===== src/rtl/spi_pkg.sv =====
// Shared definitions for the SPI slave port: FSM encoding, spicr bit
// positions and the data word width.
package spi_pkg;

   localparam int SPI_DW   = 8;
   localparam int CPOL_BIT = 1;
   localparam int CPHA_BIT = 0;

   typedef enum logic {
      ST_IDLE = 1'b0,
      ST_XFER = 1'b1
   } spi_state_t;

endpackage


===== src/rtl/spi_slave_if_if.sv =====
// Host-side bundle of the SPI slave port.
//
// Handshake: tx_data is written into the one-entry holding buffer on any
// clk edge where tx_valid && tx_ready are both 1; tx_ready is 1 exactly when
// the buffer is empty. rx_valid is a one-cycle pulse with no back-pressure:
// rx_data is updated on that cycle and then held until the next byte.
// dbg_state mirrors the slave FSM state for observation.
interface spi_slave_if_if
   import spi_pkg::*;
();

   logic [1:0]        spicr;
   logic [SPI_DW-1:0] tx_data;
   logic              tx_valid;
   logic              tx_ready;
   logic [SPI_DW-1:0] rx_data;
   logic              rx_valid;
   logic              underrun;
   logic              busy;
   spi_state_t        dbg_state;

   modport master (
      output spicr, tx_data, tx_valid,
      input  tx_ready, rx_data, rx_valid, underrun, busy, dbg_state
   );

   modport slave (
      input  spicr, tx_data, tx_valid,
      output tx_ready, rx_data, rx_valid, underrun, busy, dbg_state
   );

endinterface


===== src/rtl/spi_sync_edge.sv =====
// N-stage synchroniser for an asynchronous input, followed by registered
// rise/fall pulses. All flops clear to 0 so that a line already low at
// reset release never produces a spurious falling edge.
module spi_sync_edge #(
   parameter int N = 2
) (
   input  logic clk,
   input  logic reset,
   input  logic i_d,
   output logic o_rise,
   output logic o_fall
);

   logic [N-1:0] r_sync;
   logic         r_prev;
   logic         r_rise;
   logic         r_fall;

   // Synchronise, remember the previous level and register the edge pulses.
   always_ff @(posedge clk) begin
      if (reset) begin
         r_sync <= '0;
         r_prev <= 1'b0;
         r_rise <= 1'b0;
         r_fall <= 1'b0;
      end else begin
         r_sync <= {r_sync[N-2:0], i_d};
         r_prev <= r_sync[N-1];
         r_rise <= r_sync[N-1] & ~r_prev;
         r_fall <= ~r_sync[N-1] & r_prev;
      end
   end

   assign o_rise = r_rise;
   assign o_fall = r_fall;

endmodule


===== src/rtl/spi_slave_if.sv =====
// SPI slave port: oversamples SCK/MOSI/CS_ in the clk domain, deserialises
// MOSI into bytes and serialises bytes from a one-entry holding buffer onto
// MISO. All four CPOL/CPHA modes, MSB first.
module spi_slave_if
   import spi_pkg::*;
#(
   parameter int SYNC_STAGES = 2
) (
   input  logic          clk,
   input  logic          reset,
   input  logic          sck,
   input  logic          mosi,
   input  logic          cs_,
   output logic          miso,
   output logic          miso_oe,
   spi_slave_if_if.slave host
);

   spi_state_t              r_state;
   spi_state_t              w_state_nxt;
   logic [SYNC_STAGES-1:0]  r_mosi_sync;
   logic                    w_mosi_s;
   logic                    w_sck_rise;
   logic                    w_sck_fall;
   logic                    w_cs_rise;
   logic                    w_cs_fall;
   logic                    r_cpol;
   logic                    r_cpha;
   logic                    w_lead;
   logic                    w_trail;
   logic                    w_sample_edge;
   logic                    w_shift_edge;
   logic                    w_sample;
   logic                    w_load;
   logic                    w_shift;
   logic                    w_start;
   logic                    w_stop;
   logic [2:0]              r_bit_cnt;
   logic                    r_load_pend;
   logic [SPI_DW-2:0]       r_rx_sr;
   logic [SPI_DW-1:0]       r_tx_sr;
   logic [SPI_DW-1:0]       r_buf;
   logic                    r_buf_full;
   logic [SPI_DW-1:0]       r_rx_data;
   logic                    r_rx_valid;
   logic                    r_underrun;

   spi_sync_edge #(.N(SYNC_STAGES)) u_sck_sync (
      .clk    (clk),
      .reset  (reset),
      .i_d    (sck),
      .o_rise (w_sck_rise),
      .o_fall (w_sck_fall)
   );

   spi_sync_edge #(.N(SYNC_STAGES)) u_cs_sync (
      .clk    (clk),
      .reset  (reset),
      .i_d    (cs_),
      .o_rise (w_cs_rise),
      .o_fall (w_cs_fall)
   );

   // MOSI only needs its level; no edge detection.
   always_ff @(posedge clk) begin
      if (reset) r_mosi_sync <= '0;
      else       r_mosi_sync <= {r_mosi_sync[SYNC_STAGES-2:0], mosi};
   end
   assign w_mosi_s = r_mosi_sync[SYNC_STAGES-1];

   // Leading edge leaves the idle level CPOL; CPHA picks which edge samples.
   assign w_lead        = r_cpol ? w_sck_fall : w_sck_rise;
   assign w_trail       = r_cpol ? w_sck_rise : w_sck_fall;
   assign w_sample_edge = r_cpha ? w_trail : w_lead;
   assign w_shift_edge  = r_cpha ? w_lead  : w_trail;

   // FSM state register.
   always_ff @(posedge clk) begin
      if (reset) r_state <= ST_IDLE;
      else       r_state <= w_state_nxt;
   end

   // Next state and per-cycle datapath strobes; a cs_ rise suppresses a
   // coincident shift/load so the buffer is left untouched on abort.
   always_comb begin
      w_state_nxt = r_state;
      w_sample    = 1'b0;
      w_load      = 1'b0;
      w_shift     = 1'b0;
      w_start     = 1'b0;
      w_stop      = 1'b0;
      case (r_state)
         ST_IDLE: begin
            if (w_cs_fall) begin
               w_state_nxt = ST_XFER;
               w_start     = 1'b1;
               w_load      = ~host.spicr[CPHA_BIT];
            end
         end
         ST_XFER: begin
            w_sample = w_sample_edge;
            w_load   = w_shift_edge & ~w_cs_rise & r_load_pend;
            w_shift  = w_shift_edge & ~w_cs_rise & ~r_load_pend;
            if (w_cs_rise) begin
               w_state_nxt = ST_IDLE;
               w_stop      = 1'b1;
            end
         end
         default: w_state_nxt = ST_IDLE;
      endcase
   end

   // Datapath: mode latch, RX shifter, TX shifter and holding buffer.
   always_ff @(posedge clk) begin
      if (reset) begin
         r_cpol      <= 1'b0;
         r_cpha      <= 1'b0;
         r_bit_cnt   <= 3'd0;
         r_load_pend <= 1'b0;
         r_rx_sr     <= '0;
         r_tx_sr     <= '0;
         r_buf       <= '0;
         r_buf_full  <= 1'b0;
         r_rx_data   <= '0;
         r_rx_valid  <= 1'b0;
         r_underrun  <= 1'b0;
      end else begin
         r_rx_valid <= 1'b0;
         r_underrun <= 1'b0;
         if (r_state == ST_IDLE) begin
            r_cpol <= host.spicr[CPOL_BIT];
            r_cpha <= host.spicr[CPHA_BIT];
         end
         if (w_sample) begin
            r_rx_sr   <= {r_rx_sr[SPI_DW-3:0], w_mosi_s};
            r_bit_cnt <= r_bit_cnt + 3'd1;
            if (r_bit_cnt == 3'd7) begin
               r_rx_data   <= {r_rx_sr, w_mosi_s};
               r_rx_valid  <= 1'b1;
               r_load_pend <= 1'b1;
            end
         end
         if (w_load) begin
            r_load_pend <= 1'b0;
            if (r_buf_full) begin
               r_tx_sr    <= r_buf;
               r_buf_full <= 1'b0;
            end else begin
               r_tx_sr    <= '0;
               r_underrun <= 1'b1;
            end
         end else if (w_shift) begin
            r_tx_sr <= r_tx_sr << 1;
         end
         // Write acceptance uses the pre-load buffer state.
         if (host.tx_valid && !r_buf_full) begin
            r_buf      <= host.tx_data;
            r_buf_full <= 1'b1;
         end
         if (w_start) begin
            r_bit_cnt   <= 3'd0;
            r_load_pend <= host.spicr[CPHA_BIT];
         end
         if (w_stop) begin
            r_bit_cnt   <= 3'd0;
            r_load_pend <= 1'b0;
         end
      end
   end

   assign miso_oe        = (r_state == ST_XFER);
   assign miso           = miso_oe & r_tx_sr[SPI_DW-1];
   assign host.busy      = (r_state == ST_XFER);
   assign host.tx_ready  = ~r_buf_full;
   assign host.rx_data   = r_rx_data;
   assign host.rx_valid  = r_rx_valid;
   assign host.underrun  = r_underrun;
   assign host.dbg_state = r_state;

endmodule


===== src/flat_wrapper.sv =====
// flat-port wrapper written by rule: the top's interface ports become plain ports
module spi_slave_if_flat import spi_pkg::*;
#(
   parameter int SYNC_STAGES = 2
)
  (clk, reset, sck, mosi, cs_, miso, miso_oe, host_spicr, host_tx_data, host_tx_valid, host_tx_ready, host_rx_data, host_rx_valid, host_underrun, host_busy, host_dbg_state);
  spi_slave_if_if host_i ();
  input  logic clk;
  input  logic reset;
  input  logic sck;
  input  logic mosi;
  input  logic cs_;
  output logic miso;
  output logic miso_oe;
  input wire logic [$bits(host_i.spicr)-1:0] host_spicr;
  input wire logic [$bits(host_i.tx_data)-1:0] host_tx_data;
  input wire logic [$bits(host_i.tx_valid)-1:0] host_tx_valid;
  output wire logic [$bits(host_i.tx_ready)-1:0] host_tx_ready;
  output wire logic [$bits(host_i.rx_data)-1:0] host_rx_data;
  output wire logic [$bits(host_i.rx_valid)-1:0] host_rx_valid;
  output wire logic [$bits(host_i.underrun)-1:0] host_underrun;
  output wire logic [$bits(host_i.busy)-1:0] host_busy;
  output wire logic [$bits(host_i.dbg_state)-1:0] host_dbg_state;
  assign host_i.spicr = host_spicr;
  assign host_i.tx_data = host_tx_data;
  assign host_i.tx_valid = host_tx_valid;
  assign host_tx_ready = host_i.tx_ready;
  assign host_rx_data = host_i.rx_data;
  assign host_rx_valid = host_i.rx_valid;
  assign host_underrun = host_i.underrun;
  assign host_busy = host_i.busy;
  assign host_dbg_state = host_i.dbg_state;
  spi_slave_if #(.SYNC_STAGES(SYNC_STAGES)) u_core (.clk(clk), .reset(reset), .sck(sck), .mosi(mosi), .cs_(cs_), .miso(miso), .miso_oe(miso_oe), .host(host_i));
endmodule

===== config.mk =====
export PLATFORM = asap7
export DESIGN_NAME = spi_slave_if_flat
export DESIGN_NICKNAME = d
export VERILOG_FILES = /design/src/rtl/spi_pkg.sv /design/src/rtl/spi_slave_if_if.sv /design/src/rtl/spi_sync_edge.sv /design/src/rtl/spi_slave_if.sv /design/src/flat_wrapper.sv
export SDC_FILE = /design/constraint.sdc
export NUM_CORES = 1
export LEC_CHECK = 0
export ABC_AREA = 1
export BUFFER_PORTS_ARGS = -buffer_cell BUFx2_ASAP7_75t_R
export CAP_MARGIN = 10
export CORE_MARGIN = 1
export CORE_UTILIZATION = 41
export CORNER = BC
export CTS_CLUSTER_DIAMETER = 5
export DETAILED_ROUTE_END_ITERATION = 7
export GPL_TIMING_DRIVEN = 1
export PLACE_DENSITY = 0.65
export SLEW_MARGIN = 20
export SYNTH_ARGS = -nofsm -noshare
export SYNTH_HDL_FRONTEND = slang
export SYNTH_HIERARCHICAL = 1
export SYNTH_MINIMUM_KEEP_SIZE = 0
export SYNTH_SLANG_ARGS = --single-unit

===== constraint.sdc =====
# times in ps, capacitances in fF
create_clock -name clk -period 555 [get_ports clk]
set_input_delay 111 -clock clk [delete_from_list [all_inputs] [get_ports clk]]
set_output_delay 111 -clock clk [all_outputs]
set_load 3 [all_outputs]

[After elaboration in Yosys (flattened, before gate mapping)]
Cells that the tools add are included.
Operators by class
  $add $sub $neg: 1
  eq/ne operators: 1
  multiplexer cells: 25
  bitwise logic cells: 19
  reductions and logical operators: 12
Operator list (number)
  2-to-1 mux 8 bit: 3
  2-to-1 mux 1 bit: 20
  NOT 1 bit: 11
  AND 1 bit: 8
  nonzero test 3 bit: 2
  OR reduction 2 bit: 3
  one-hot mux 1 bit (2 select lines): 2
  AND reduction 2 bit: 2
  nonzero test 2 bit: 2
  adder 3 x 1 -> 3 bit (second input constant): 1
  equality test 3 bit (second input constant): 1
  OR reduction 3 bit: 1
  logical AND 1 bit: 1
  logical NOT 1 bit: 1
Storage, ports and cells
  bits in registers: 53
  input bits: 16
  output and inout port bits: 15
  word-level logic and storage cells: 79

[Depth between registers and ports, before layout]
Gate-level depths: netlist of run 1.
  word-level depth: 7
  gate-level depth with buffers: 9
  mapped depth without buffers: 8

[By module]
The synthesis of run 1 kept the hierarchy.
By module, submodules not included
  spi_slave_if: times used 1, cells an instance 235, area an instance 30.356 um^2, sequential area each 12.539 um^2
  spi_sync_edge: times used 2, cells an instance 16, area an instance 2.683 um^2, sequential area each 1.458 um^2

[Worst setup path before layout of run 1]
Ideal clock, no wire load.
  path kind: input-to-reg
  start point: input port host_spicr[0]
  end point: register u_core.r_buf_full
  library setup time: 14.0 ps
  arrival time: 210.5 ps
  data required time: 541.0 ps
  setup slack: 330.4 ps
  cell stages on the path: 6
  path buffers: 0
  path through: INVx1 AND3x1 INVx1 OAI21x1 OR2x2 AOI21x1
Between the ends
  longest elaborated chain between the ends: 4
Ends and longest elaborated chain
  start: declaration: line flat_wrapper.sv:15  | input wire logic [$bits(host_i.spicr)-1:0] host_spicr;
  NOT 1 bit: line spi_slave_if.sv:97  | w_load = ~host.spicr[CPHA_BIT];
  2-to-1 mux 1 bit: line spi_slave_if.sv:94  | if (w_cs_fall) begin
  one-hot mux 1 bit (2 select lines): line spi_slave_if.sv:92  | case (r_state)
  nonzero test 2 bit (no line)
  end signal: assignment: line spi_slave_if.sv:123  | r_buf_full <= 1'b0;
  end signal: assignment: line spi_slave_if.sv:147  | r_buf_full <= 1'b0;
  end signal: assignment: line spi_slave_if.sv:158  | r_buf_full <= 1'b1;
  end: declaration: line spi_slave_if.sv:43  | logic r_buf_full;
No other way between the ends.
A chain may end at the register's enable or synchronous reset.

[Worst setup path after layout of run 1]
  start point: input port reset
  end point: register u_core.r_buf[0]
RTL lines
  start: declaration: line flat_wrapper.sv:9  | input logic reset;
  end signal: assignment: line spi_slave_if.sv:157  | r_buf <= host.tx_data;
  end: declaration: line spi_slave_if.sv:42  | logic [SPI_DW-1:0] r_buf;
No word-level cell between the ends.

==> results_tabular.tex, run 1 <==
\begin{tabular}{lr}
\hline
Metric & Value \\
\hline
\multicolumn{2}{l}{\textbf{Clock tree}} \\
H-tree lvl count & 2 \\
Clock input transition at the sequential cells of the worst setup and hold paths & 37 ps \\
Number of buffers inserted to repair setup after CTS & 0 \\
Total CTS buffers & 5 \\
Quantity of hold-fixing buffers added after cts & 0 \\
Master cell of the clock root buffer & BUFx2\_ASAP7\_75t\_R \\
Number of sinks handled by clock tree synthesis & 53 \\
Quantity of gates resized following cts & 0 \\
CTS tree & done \\
Clock Tree Buf Depth & 2 \\
Worst-skew pair later-pin latency & 44 ps \\
\multicolumn{2}{l}{\textbf{Setup path}} \\
Worst r2r dst & u\_core/host.rx\_data[0] \\
Arrival time of data at the critical path endpoint & 333 ps \\
Worst setup startpoint & reset \\
Startpoint types & input port \\
Largest driver fanout on the critical path & 25 \\
Critical Path RT & 596 ps \\
Reg-to-reg startpoint & u\_core/host.busy \\
Type of destination of the critical path & register \\
Worst reg2reg setup slack & 328 ps \\
Critical path type & input port to register \\
Reg2Reg Depth & 7 \\
\multicolumn{2}{l}{\textbf{Routing}} \\
Remaining antenna violation count after routing & 0 \\
Post-Route WL & 480 µm \\
Residual DRC count & 0 \\
Wire length per cell & 1.34 µm \\
Initial DRT Pass Iterations & 3 \\
Total via count after detailed routing & 2,015 \\
First-iteration detailed-routing DRC count & 34 \\
Post-detailed-route via-to-cell ratio & 5.61 \\
\multicolumn{2}{l}{\textbf{STA}} \\
RSZ-0062 raised after global routing & false \\
Final setup vio count & 0 \\
Accumulated negative setup slack & 0 ps \\
Clk\_skew & 5.01 ps \\
Hold violation total from the final report & 0 \\
Least setup slack across all paths after layout & 263 ps \\
Relative slew slack & 48.9\% \\
Share of the cycle needed by the critical path after routing & 52.7\% \\
Count of pins over their slew limit & 0 \\
Final Critical Period & 292 ps \\
Measured slew at the worst slew-check pin & 163 ps \\
Timing-limited maximum frequency & 3.42 GHz \\
\multicolumn{2}{l}{\textbf{Global route}} \\
M4 demand-to-capacity share in global routing & 1.90\% \\
M2 demand-to-capacity share in global routing & 10.5\% \\
GR Layer Usage M3 & 10.0\% \\
GRT Residual Overflow & 0 \\
Global-route wire length before repair & 828 µm \\
Global route hottest layer & M2 \\
Maximum number of pins on one net before global-route repair & 26 \\
Number of global-route vias before repair & 1,984 \\
GRT Util Overall & 5.00\% \\
\multicolumn{2}{l}{\textbf{Flow run}} \\
Max-cap violations & 0 \\
\multicolumn{2}{l}{\textbf{Worst hold path}} \\
WHS Path Cells & 1 \\
Hold path start & u\_core/u\_cs\_sync/r\_sync[0] \\
Hold EP & u\_core/u\_cs\_sync/r\_sync[1] \\
Worst min-delay path category & register to register \\
\multicolumn{2}{l}{\textbf{Die}} \\
\# rows & 34 \\
DIE AREA & 128 µm² \\
Die Span Y & 11.3 µm \\
Horizontal die dimension & 11.3 µm \\
Starting utilization of the core area & 41.9\% \\
Boundary pin count & 31 \\
Area of the core region & 85.3 µm² \\
\multicolumn{2}{l}{\textbf{Finish}} \\
Share of cells above drive strength 1 & 28.9\% \\
Area taken by multi-input logic gates & 16.4 µm² \\
Final instance area & 39.6 µm² \\
Number of diodes added for antenna fixing & 0 \\
Post-layout nets & 306 \\
Layout Area Growth over Synthesis & 10.9\% \\
Total area of sequential cells & 15.5 µm² \\
Layout filler cell count & 468 \\
Utilization after layout & 46.4\% \\
\multicolumn{2}{l}{\textbf{Yosys}} \\
Area leader, netlist & DFFHQNx1\_ASAP7\_75t\_R \\
Nets in the synthesized netlist & 283 \\
Syn. warnings & 35 \\
Cell types with the largest area share after synthesis & DFFHQNx1\_ASAP7\_75t\_R 43\%, AOI21x1\_ASAP7\_75t\_R 8.2\%, NOR2x1\_ASAP7\_75t\_R 7.1\% \\
Number of standard cells after synthesis & 267 \\
FFs w/ async S/R, synth & 0\% \\
Post-Synthesis Cell Area & 35.7 µm² \\
Per-instance average area after synthesis & 0.134 µm² \\
Flop and latch count out of synthesis & 53 \\
Post-synth top cells & 53 x DFFHQNx1\_ASAP7\_75t\_R, 47 x INVx1\_ASAP7\_75t\_R, 29 x NOR2x1\_ASAP7\_75t\_R, 25 x AOI21x1\_ASAP7\_75t\_R, 24 x NAND2x1\_ASAP7\_75t\_R \\
Share of synthesized area occupied by flip-flops and latches & 43.3\% \\
Fraction of synthesized cell area taken by the top area cell type & 43.3\% \\
Count of distinct cell types in the synthesized netlist & 22 \\
Most common cell in the netlist & DFFHQNx1\_ASAP7\_75t\_R \\
Primary FF master, synth & DFFHQNx1\_ASAP7\_75t\_R \\
\multicolumn{2}{l}{\textbf{Place}} \\
Dpl hpwl & 352 µm \\
Standard cell area after detailed placement & 38.4 µm² \\
Worst setup slack after placement & 215 ps \\
RePlAce Congestion & 0.533 \\
Number of port buffers & 30 \\
\multicolumn{2}{l}{\textbf{Run status}} \\
Status & finished clean \\
\multicolumn{2}{l}{\textbf{Pwr}} \\
Maximum ir drop on the vdd rail & 0.00201 V \\
Leakage & 22.7 nW \\
Power per standard cell area & 6710 mW/mm² \\
\hline
\end{tabular}
-- registers in the layout, summed over array words and instances, names as in the netlist, 2 cells and up --
signal,cells
u_core/r_tx_sr,8
u_core/u_sck_sync/r_sync,2
u_core/u_cs_sync/r_sync,2
u_core/host.rx_data,8
u_core/r_mosi_sync,2
u_core/r_bit_cnt,3
u_core/r_buf,8
u_core/r_rx_sr,7
-- through the flow --
stage               power [W]  std cells  hold slack [ps]
floorplan            0.000176        267             32.6
global placement     0.000179        351             33.2
detailed placement   0.000179        351             33.4
CTS                  0.000268        359             36.3
finish               0.000266        359             35.7
global route         0.000273        359             36.7
-- final cells by class --
type	count	area share (%)
Inverter	51	6.00
Tap cell	68	5.01
Multi-Input combinational cell	149	41.3
Clock buffer	6	2.03
Clock inverter	2	1.07
Timing Repair Buffer	30	5.52
Sequential cell	53	39.0
-- cell families after synthesis --
family | share of synthesized area (%)
and+or+nand+nor | 20.6
AOI/OAI and AO/OA | 25.3
DFF | 43.3
buffers and inverters | 10.9
-- layer usage --
metal / part of all wire, % / wire (µm)
M2: 44 / 210
M3: 46 / 222
M4: 5.4 / 26
M5: 4.2 / 20
M6: 0 / 0
M7: 0 / 0
-- power by group --
| part | leakage (nW) | switching (W) | internal [W] | total [W] |
|---|---|---|---|---|
| Combinational | 13.2 | 0.0000116 | 0.00000918 | 0.0000208 |
| Clock | 0.850 | 0.0000518 | 0.0000404 | 0.0000923 |
| Sequential | 8.67 | 0.00000488 | 0.000148 | 0.000153 |
-- cell usage in the layout, fill, tap and decap left out, types with 2 or more instances in the layout --
cell and count:
AO21x2_ASAP7_75t_R 2, NAND2x2_ASAP7_75t_R 4, AND2x2_ASAP7_75t_R 5, AOI21x1_ASAP7_75t_R 25
OAI21x1_ASAP7_75t_R 14, AOI211x1_ASAP7_75t_R 7, AO21x1_ASAP7_75t_R 3, OA211x2_ASAP7_75t_R 9
AND3x1_ASAP7_75t_R 5, INVx1_ASAP7_75t_R 47, OA21x2_ASAP7_75t_R 17, NAND2x1_ASAP7_75t_R 24
INVx2_ASAP7_75t_R 3, BUFx2_ASAP7_75t_R 35, DFFHQNx1_ASAP7_75t_R 53, NOR2x1_ASAP7_75t_R 29
NOR3x2_ASAP7_75t_R 4
-- worst max-delay path, cell delays in order --
cell and delay, ps:
BUFx2_ASAP7_75t_R 53, INVx1_ASAP7_75t_R 92, OA211x2_ASAP7_75t_R 63
-- worst max path at each step --
stage / to / slack [ps] / depth (start not counted)
after floorplan: u_core/r_buf_full / 330 / 6
after global placement: u_core/r_buf[2] / 216 / 3
after detailed placement: u_core/r_buf[2] / 215 / 3
after CTS: u_core/r_buf[0] / 268 / 3
after global routing: u_core/r_buf[5] / 259 / 3
final: u_core/r_buf[0] / 263 / 3
Note: power is estimated with default switching activity, not from simulation.
==> run 2: changes to the inputs <==
==> constraint.sdc (replaced) <==
# times in ps, capacitances in fF
create_clock -name clk -period 270 [get_ports clk]
set_input_delay 54 -clock clk [delete_from_list [all_inputs] [get_ports clk]]
set_output_delay 54 -clock clk [all_outputs]
set_load 3 [all_outputs]
==> run 2 against run 1 <==
  * Total power rose by 100%
  * Global-route usage increased by 0.15 points
  * Critical path type is now register to register
  * Sequential cell count did not move
  * Cell area about the same
==> results_tabular.tex, run 2 (same netlist as run 1, synthesis figures left out) <==
\begin{tabular}{lr}
\hline
Metric & Value \\
\hline
\multicolumn{2}{l}{\textbf{Pwr}} \\
Power per standard cell area & 13,600 mW/mm² \\
Maximum ir drop on the vdd rail & 0.00325 V \\
Leakage & 22.9 nW \\
\multicolumn{2}{l}{\textbf{STA}} \\
RSZ-0062 raised after global routing & false \\
Timing-limited maximum frequency & 4.55 GHz \\
Clk\_skew & 4.60 ps \\
Share of the cycle needed by the critical path after routing & 81.3\% \\
Measured slew at the worst slew-check pin & 106 ps \\
Hold violation total from the final report & 0 \\
Final setup vio count & 0 \\
Final Critical Period & 220 ps \\
Accumulated negative setup slack & 0 ps \\
Count of pins over their slew limit & 0 \\
Final-layout worst hold slack & 17.4 ps \\
Relative slew slack & 66.7\% \\
\multicolumn{2}{l}{\textbf{Setup path}} \\
Reg2Reg Depth & 7 \\
Critical path type & register to register \\
Top cell family by delay on the critical path & flip-flops \\
Arrival time of data at the critical path endpoint & 255 ps \\
Number of buffers and inverters on the critical path & 1 \\
Largest stage delay, worst path & 70 ps \\
Library cell appearing most often on the critical path & NAND2x2\_ASAP7\_75t\_R \\
Reg-to-reg startpoint & u\_core/host.busy \\
Largest driver fanout on the critical path & 17 \\
Worst r2r dst & u\_core/host.rx\_data[0] \\
Critical Path RT & 306 ps \\
Startpoint types & register \\
Worst reg2reg setup slack & 50 ps \\
Slowest CP cell & DFFHQNx1\_ASAP7\_75t\_R \\
Type of destination of the critical path & register \\
Cell-by-cell trace of the critical path & INVx8 > NAND2x2 > AO21x2 > NAND2x2 > NAND2x2 > AOI21x1 > OA21x2 \\
\multicolumn{2}{l}{\textbf{Routing}} \\
Remaining antenna violation count after routing & 0 \\
Residual DRC count & 0 \\
Total via count after detailed routing & 2,013 \\
First-iteration detailed-routing DRC count & 20 \\
Wire length per cell & 1.31 µm \\
Post-Route WL & 473 µm \\
Post-detailed-route via-to-cell ratio & 5.56 \\
Initial DRT Pass Iterations & 3 \\
\multicolumn{2}{l}{\textbf{Clock tree}} \\
Quantity of hold-fixing buffers added after cts & 0 \\
Clock input transition at the sequential cells of the worst setup and hold paths & 36 ps \\
Number of buffers inserted to repair setup after CTS & 0 \\
CTS tree & done \\
Clock Tree Buf Depth & 2 \\
Number of sinks handled by clock tree synthesis & 53 \\
Total CTS buffers & 5 \\
Quantity of gates resized following cts & 0 \\
Master cell of the clock root buffer & BUFx2\_ASAP7\_75t\_R \\
H-tree lvl count & 2 \\
Worst-skew pair later-pin latency & 44 ps \\
\multicolumn{2}{l}{\textbf{Worst hold path}} \\
Hold path start & cs\_ \\
WHS Path Cells & 3 \\
Worst min-delay path category & input port to register \\
Hold EP & u\_core/u\_cs\_sync/r\_sync[0] \\
\multicolumn{2}{l}{\textbf{Global route}} \\
GRT Residual Overflow & 0 \\
Number of global-route vias before repair & 2,051 \\
Maximum number of pins on one net before global-route repair & 24 \\
GRT Util Overall & 5.15\% \\
Global-route wire length before repair & 857 µm \\
\multicolumn{2}{l}{\textbf{Die}} \\
\# rows & 34 \\
Die Span Y & 11.3 µm \\
Area of the core region & 85.3 µm² \\
Horizontal die dimension & 11.3 µm \\
DIE AREA & 128 µm² \\
Starting utilization of the core area & 41.9\% \\
Boundary pin count & 31 \\
\multicolumn{2}{l}{\textbf{Finish}} \\
Post-layout nets & 309 \\
Layout Area Growth over Synthesis & 10.9\% \\
Share of cells above drive strength 1 & 29.6\% \\
Number of diodes added for antenna fixing & 0 \\
Leading cell type in the layout, fill and taps excluded & DFFHQNx1\_ASAP7\_75t\_R \\
Leading cell types in the layout, fill and taps excluded & 53 x DFFHQNx1\_ASAP7\_75t\_R, 47 x INVx1\_ASAP7\_75t\_R, 35 x BUFx2\_ASAP7\_75t\_R, 29 x NOR2x1\_ASAP7\_75t\_R, 25 x AOI21x1\_ASAP7\_75t\_R \\
\multicolumn{2}{l}{\textbf{Place}} \\
Dpl hpwl & 364 µm \\
RePlAce Congestion & 0.528 \\
Number of port buffers & 30 \\
\multicolumn{2}{l}{\textbf{Run status}} \\
Status & finished clean \\
\multicolumn{2}{l}{\textbf{Flow run}} \\
Max-cap violations & 0 \\
\hline
\end{tabular}
[run 2: cell types whose count changed in the layout (fill, tap and decap cells not counted)]
cell / delta
INVx3_ASAP7_75t_R: +1
CKINVDCx5p33_ASAP7_75t_R: -1
BUFx3_ASAP7_75t_R: +3
[run 2: worst max path at each step]
stage                          start                     end  slack (ps)  cells past startpoint
floorplan              u_core/r_cpha  u_core/host.rx_data[0]          83                      8
global placement    u_core/host.busy     u_core/r_bit_cnt[2]          55                      7
detailed placement  u_core/host.busy     u_core/r_bit_cnt[2]          52                      7
CTS                 u_core/host.busy  u_core/host.rx_data[0]          52                      7
global route        u_core/host.busy  u_core/host.rx_data[0]          39                      7
finish              u_core/host.busy  u_core/host.rx_data[0]          50                      7
[run 2: where the power goes]
part,leakage [nW],switching [W],internal [W]
registers,8.67,0.00000769,0.000304
logic,13.4,0.0000265,0.0000196
clock network,0.805,0.000102,0.0000810
[run 2: per-stage QoR]
| step | instances | power [W] | setup WS, ps | utilization (%) | instance area, µm² |
|---|---|---|---|---|---|
| final | 362 | 0.000540 | 50.4 | 46.5 | 39.6 |
| after global placement | 354 | 0.000369 | 54.9 | 45.3 | 38.6 |
| after global routing | 362 | 0.000556 | 39.0 | 46.5 | 39.6 |
| after detailed placement | 354 | 0.000369 | 51.7 | 45.3 | 38.6 |
| after CTS | 362 | 0.000544 | 52.2 | 46.5 | 39.6 |
| after floorplan | 267 | 0.000363 | 83.5 | - | 35.7 |
[run 2: final cells by class]
cell class	count	area [µm²]
fillers	462	45.7
clock inverters	2	0.175
inverters	51	2.38
multi-input cells	149	16.4
flip-flops and latches	53	15.5
well taps	68	1.98
clock buffers	6	0.802
repair buffers	33	2.45
[run 2: worst register-to-register path, stage by stage, from the launching register on]
cell and delay (ps):
DFFHQNx1_ASAP7_75t_R 70, INVx8_ASAP7_75t_R 18, NAND2x2_ASAP7_75t_R 9, AO21x2_ASAP7_75t_R 21
NAND2x2_ASAP7_75t_R 24, NAND2x2_ASAP7_75t_R 34, AOI21x1_ASAP7_75t_R 19, OA21x2_ASAP7_75t_R 17
[run 2: metal layers]
| layer | wire, µm | global-route usage [%] |
|---|---|---|
| M7 | 0 | 0 |
| M6 | 0 | 0 |
| M5 | 22 | 2.07 |
| M4 | 27 | 1.83 |
| M3 | 222 | 9.77 |
| M2 | 202 | 11.6 |
==> run 3: changes to the inputs <==
==> constraint.sdc (replaced) <==
# times in ps, capacitances in fF
create_clock -name clk -period 220 [get_ports clk]
set_input_delay 44 -clock clk [delete_from_list [all_inputs] [get_ports clk]]
set_output_delay 44 -clock clk [all_outputs]
set_load 3 [all_outputs]
==> run 3 against run 2 <==
  * Non-clock buffer count increased by 4
  * Critical path depth fell by 1
  * Worst hold slack got worse by 9.5 ps
  * Clock power up 2%
  * Total power increased by 16%
  * Largest cell class unchanged
==> results_tabular.tex, run 3 (same netlist as run 1, synthesis figures left out) <==
\begin{tabular}{lr}
\hline
Metric & Value \\
\hline
\multicolumn{2}{l}{\textbf{Finish}} \\
Share of cells above drive strength 1 & 30.5\% \\
Leading cell types in the layout, fill and taps excluded & 53 x DFFHQNx1\_ASAP7\_75t\_R, 47 x INVx1\_ASAP7\_75t\_R, 35 x BUFx2\_ASAP7\_75t\_R, 29 x NOR2x1\_ASAP7\_75t\_R, 25 x AOI21x1\_ASAP7\_75t\_R \\
Leading cell type in the layout, fill and taps excluded & DFFHQNx1\_ASAP7\_75t\_R \\
Layout filler cell count & 458 \\
Total area of sequential cells & 15.5 µm² \\
Number of diodes added for antenna fixing & 0 \\
Utilization after layout & 46.6\% \\
Area taken by multi-input logic gates & 16.4 µm² \\
Layout Area Growth over Synthesis & 11.2\% \\
Post-layout nets & 313 \\
\multicolumn{2}{l}{\textbf{Routing}} \\
Wire length per cell & 1.34 µm \\
First-iteration detailed-routing DRC count & 27 \\
Total M3 wirelength after detailed routing & 224 µm \\
Remaining antenna violation count after routing & 0 \\
Residual DRC count & 0 \\
Total via count after detailed routing & 2,059 \\
Post-Route WL & 489 µm \\
DRT M2 WL & 214 µm \\
Routed wl M4 & 28 µm \\
Initial DRT Pass Iterations & 2 \\
Post-detailed-route via-to-cell ratio & 5.63 \\
\multicolumn{2}{l}{\textbf{STA}} \\
Share of the cycle needed by the critical path after routing & 92.2\% \\
Final setup vio count & 0 \\
Timing-limited maximum frequency & 4.93 GHz \\
Relative slew slack & 66.6\% \\
Measured slew at the worst slew-check pin & 107 ps \\
Clk\_skew & 4.04 ps \\
RSZ-0062 raised after global routing & false \\
Final Critical Period & 203 ps \\
Hold violation total from the final report & 0 \\
Count of pins over their slew limit & 0 \\
Accumulated negative setup slack & 0 ps \\
Final-layout worst hold slack & 7.86 ps \\
\multicolumn{2}{l}{\textbf{Clock tree}} \\
H-tree lvl count & 2 \\
Quantity of hold-fixing buffers added after cts & 0 \\
Number of sinks handled by clock tree synthesis & 53 \\
CTS tree & done \\
Quantity of gates resized following cts & 0 \\
Number of buffers inserted to repair setup after CTS & 0 \\
Total CTS buffers & 5 \\
Worst-skew pair later-pin latency & 43 ps \\
Clock input transition at the sequential cells of the worst setup and hold paths & 35 ps \\
Clock Tree Buf Depth & 2 \\
Master cell of the clock root buffer & BUFx2\_ASAP7\_75t\_R \\
\multicolumn{2}{l}{\textbf{Setup path}} \\
Critical path type & register to register \\
Reg-to-reg startpoint & u\_core/host.busy \\
Arrival time of data at the critical path endpoint & 233 ps \\
Crit path capture & u\_core/r\_buf\_full \\
Cell-by-cell trace of the critical path & BUFx3 > AND3x1 > INVx1 > OAI21x1 > OR2x2 > AOI21x1 \\
Top cell family by delay on the critical path & flip-flops \\
Number of buffers and inverters on the critical path & 2 \\
Largest stage delay, worst path & 58 ps \\
Slowest CP cell & DFFHQNx1\_ASAP7\_75t\_R \\
Worst setup startpoint & u\_core/host.busy \\
Type of destination of the critical path & register \\
CP Depth & 6 \\
Worst reg2reg setup slack & 17 ps \\
Worst r2r dst & u\_core/r\_buf\_full \\
Critical Path RT & 250 ps \\
Startpoint types & register \\
Largest driver fanout on the critical path & 10 \\
Reg2Reg Depth & 6 \\
\multicolumn{2}{l}{\textbf{Die}} \\
Area of the core region & 85.3 µm² \\
\# rows & 34 \\
Horizontal die dimension & 11.3 µm \\
DIE AREA & 128 µm² \\
Starting utilization of the core area & 41.9\% \\
Boundary pin count & 31 \\
Die Span Y & 11.3 µm \\
\multicolumn{2}{l}{\textbf{Global route}} \\
GRT Residual Overflow & 0 \\
Number of global-route vias before repair & 2,065 \\
Global-route wire length before repair & 860 µm \\
GRT Util Overall & 5.16\% \\
Maximum number of pins on one net before global-route repair & 18 \\
\multicolumn{2}{l}{\textbf{Run status}} \\
Status & finished clean \\
\multicolumn{2}{l}{\textbf{Place}} \\
RePlAce Congestion & 0.518 \\
Number of port buffers & 30 \\
Dpl hpwl & 364 µm \\
\multicolumn{2}{l}{\textbf{Pwr}} \\
Final Power & 0.000627 W \\
Power per standard cell area & 15,800 mW/mm² \\
Leakage & 23.1 nW \\
Maximum ir drop on the vdd rail & 0.00331 V \\
\multicolumn{2}{l}{\textbf{Flow run}} \\
Max-cap violations & 0 \\
\multicolumn{2}{l}{\textbf{Worst hold path}} \\
Worst min-delay path category & input port to register \\
Hold path start & sck \\
\hline
\end{tabular}
==> run 3: through the flow <==
step                      area, µm²  std cells  worst slack, ps
after floorplan                35.7        267             33.5
after global placement         39.0        358             24.2
after detailed placement       39.0        358             21.6
after CTS                      39.7        366             17.1
after global routing           39.7        366             11.2
final                          39.7        366             17.2
==> run 3: per-layer routing <==
layer | GRT usage [%] | vias to the layer above | part of all wire (%)
M2 | 12.1 | 1083 | 44
M1 | - | 893 | -
M4 | 1.99 | 22 | 5.7
M3 | 9.38 | 61 | 46
M6 | 0 | 0 | 0
M7 | 0 | - | 0
M5 | 1.97 | 0 | 4.3
==> run 3: how the worst min path moves through the flow <==
stage | end | depth (start not counted) | slack, ps
5_1_grt | u_core/u_sck_sync/r_sync[0] | 3 | 5
4_1_cts | u_core/u_sck_sync/r_sync[0] | 3 | 7
2_1_floorplan | u_core/u_cs_sync/r_sync[1] | 1 | 33
6_report | u_core/u_sck_sync/r_sync[0] | 3 | 8
3_3_place_gp | u_core/u_cs_sync/r_sync[1] | 1 | 33
3_5_place_dp | u_core/u_sck_sync/r_sync[1] | 1 | 33
==> run 3: worst min-delay path: cells and delay by family <==
family,cells,cell delay [ps]
buffers and inverters,2,15
AND/OR/NAND/NOR,1,6
==> run 3: report_power, final <==
| part | switching [W] | total (W) | internal, W |
|---|---|---|---|
| combinational | 0.0000338 | 0.0000589 | 0.0000251 |
| sequential | 0.00000872 | 0.000381 | 0.000373 |
| clock | 0.000119 | 0.000187 | 0.0000678 |
| total | 0.000162 | 0.000627 | 0.000466 |
==> run 3: area by class of cell <==
type,instances,share of cell area [%]
clock inverter,2,0.367
timing repair buffer,37,7.05
multi-input combinational,149,41.2
inverter,51,5.98
sequential,53,38.9
clock buffer,6,1.50
tap,68,4.99
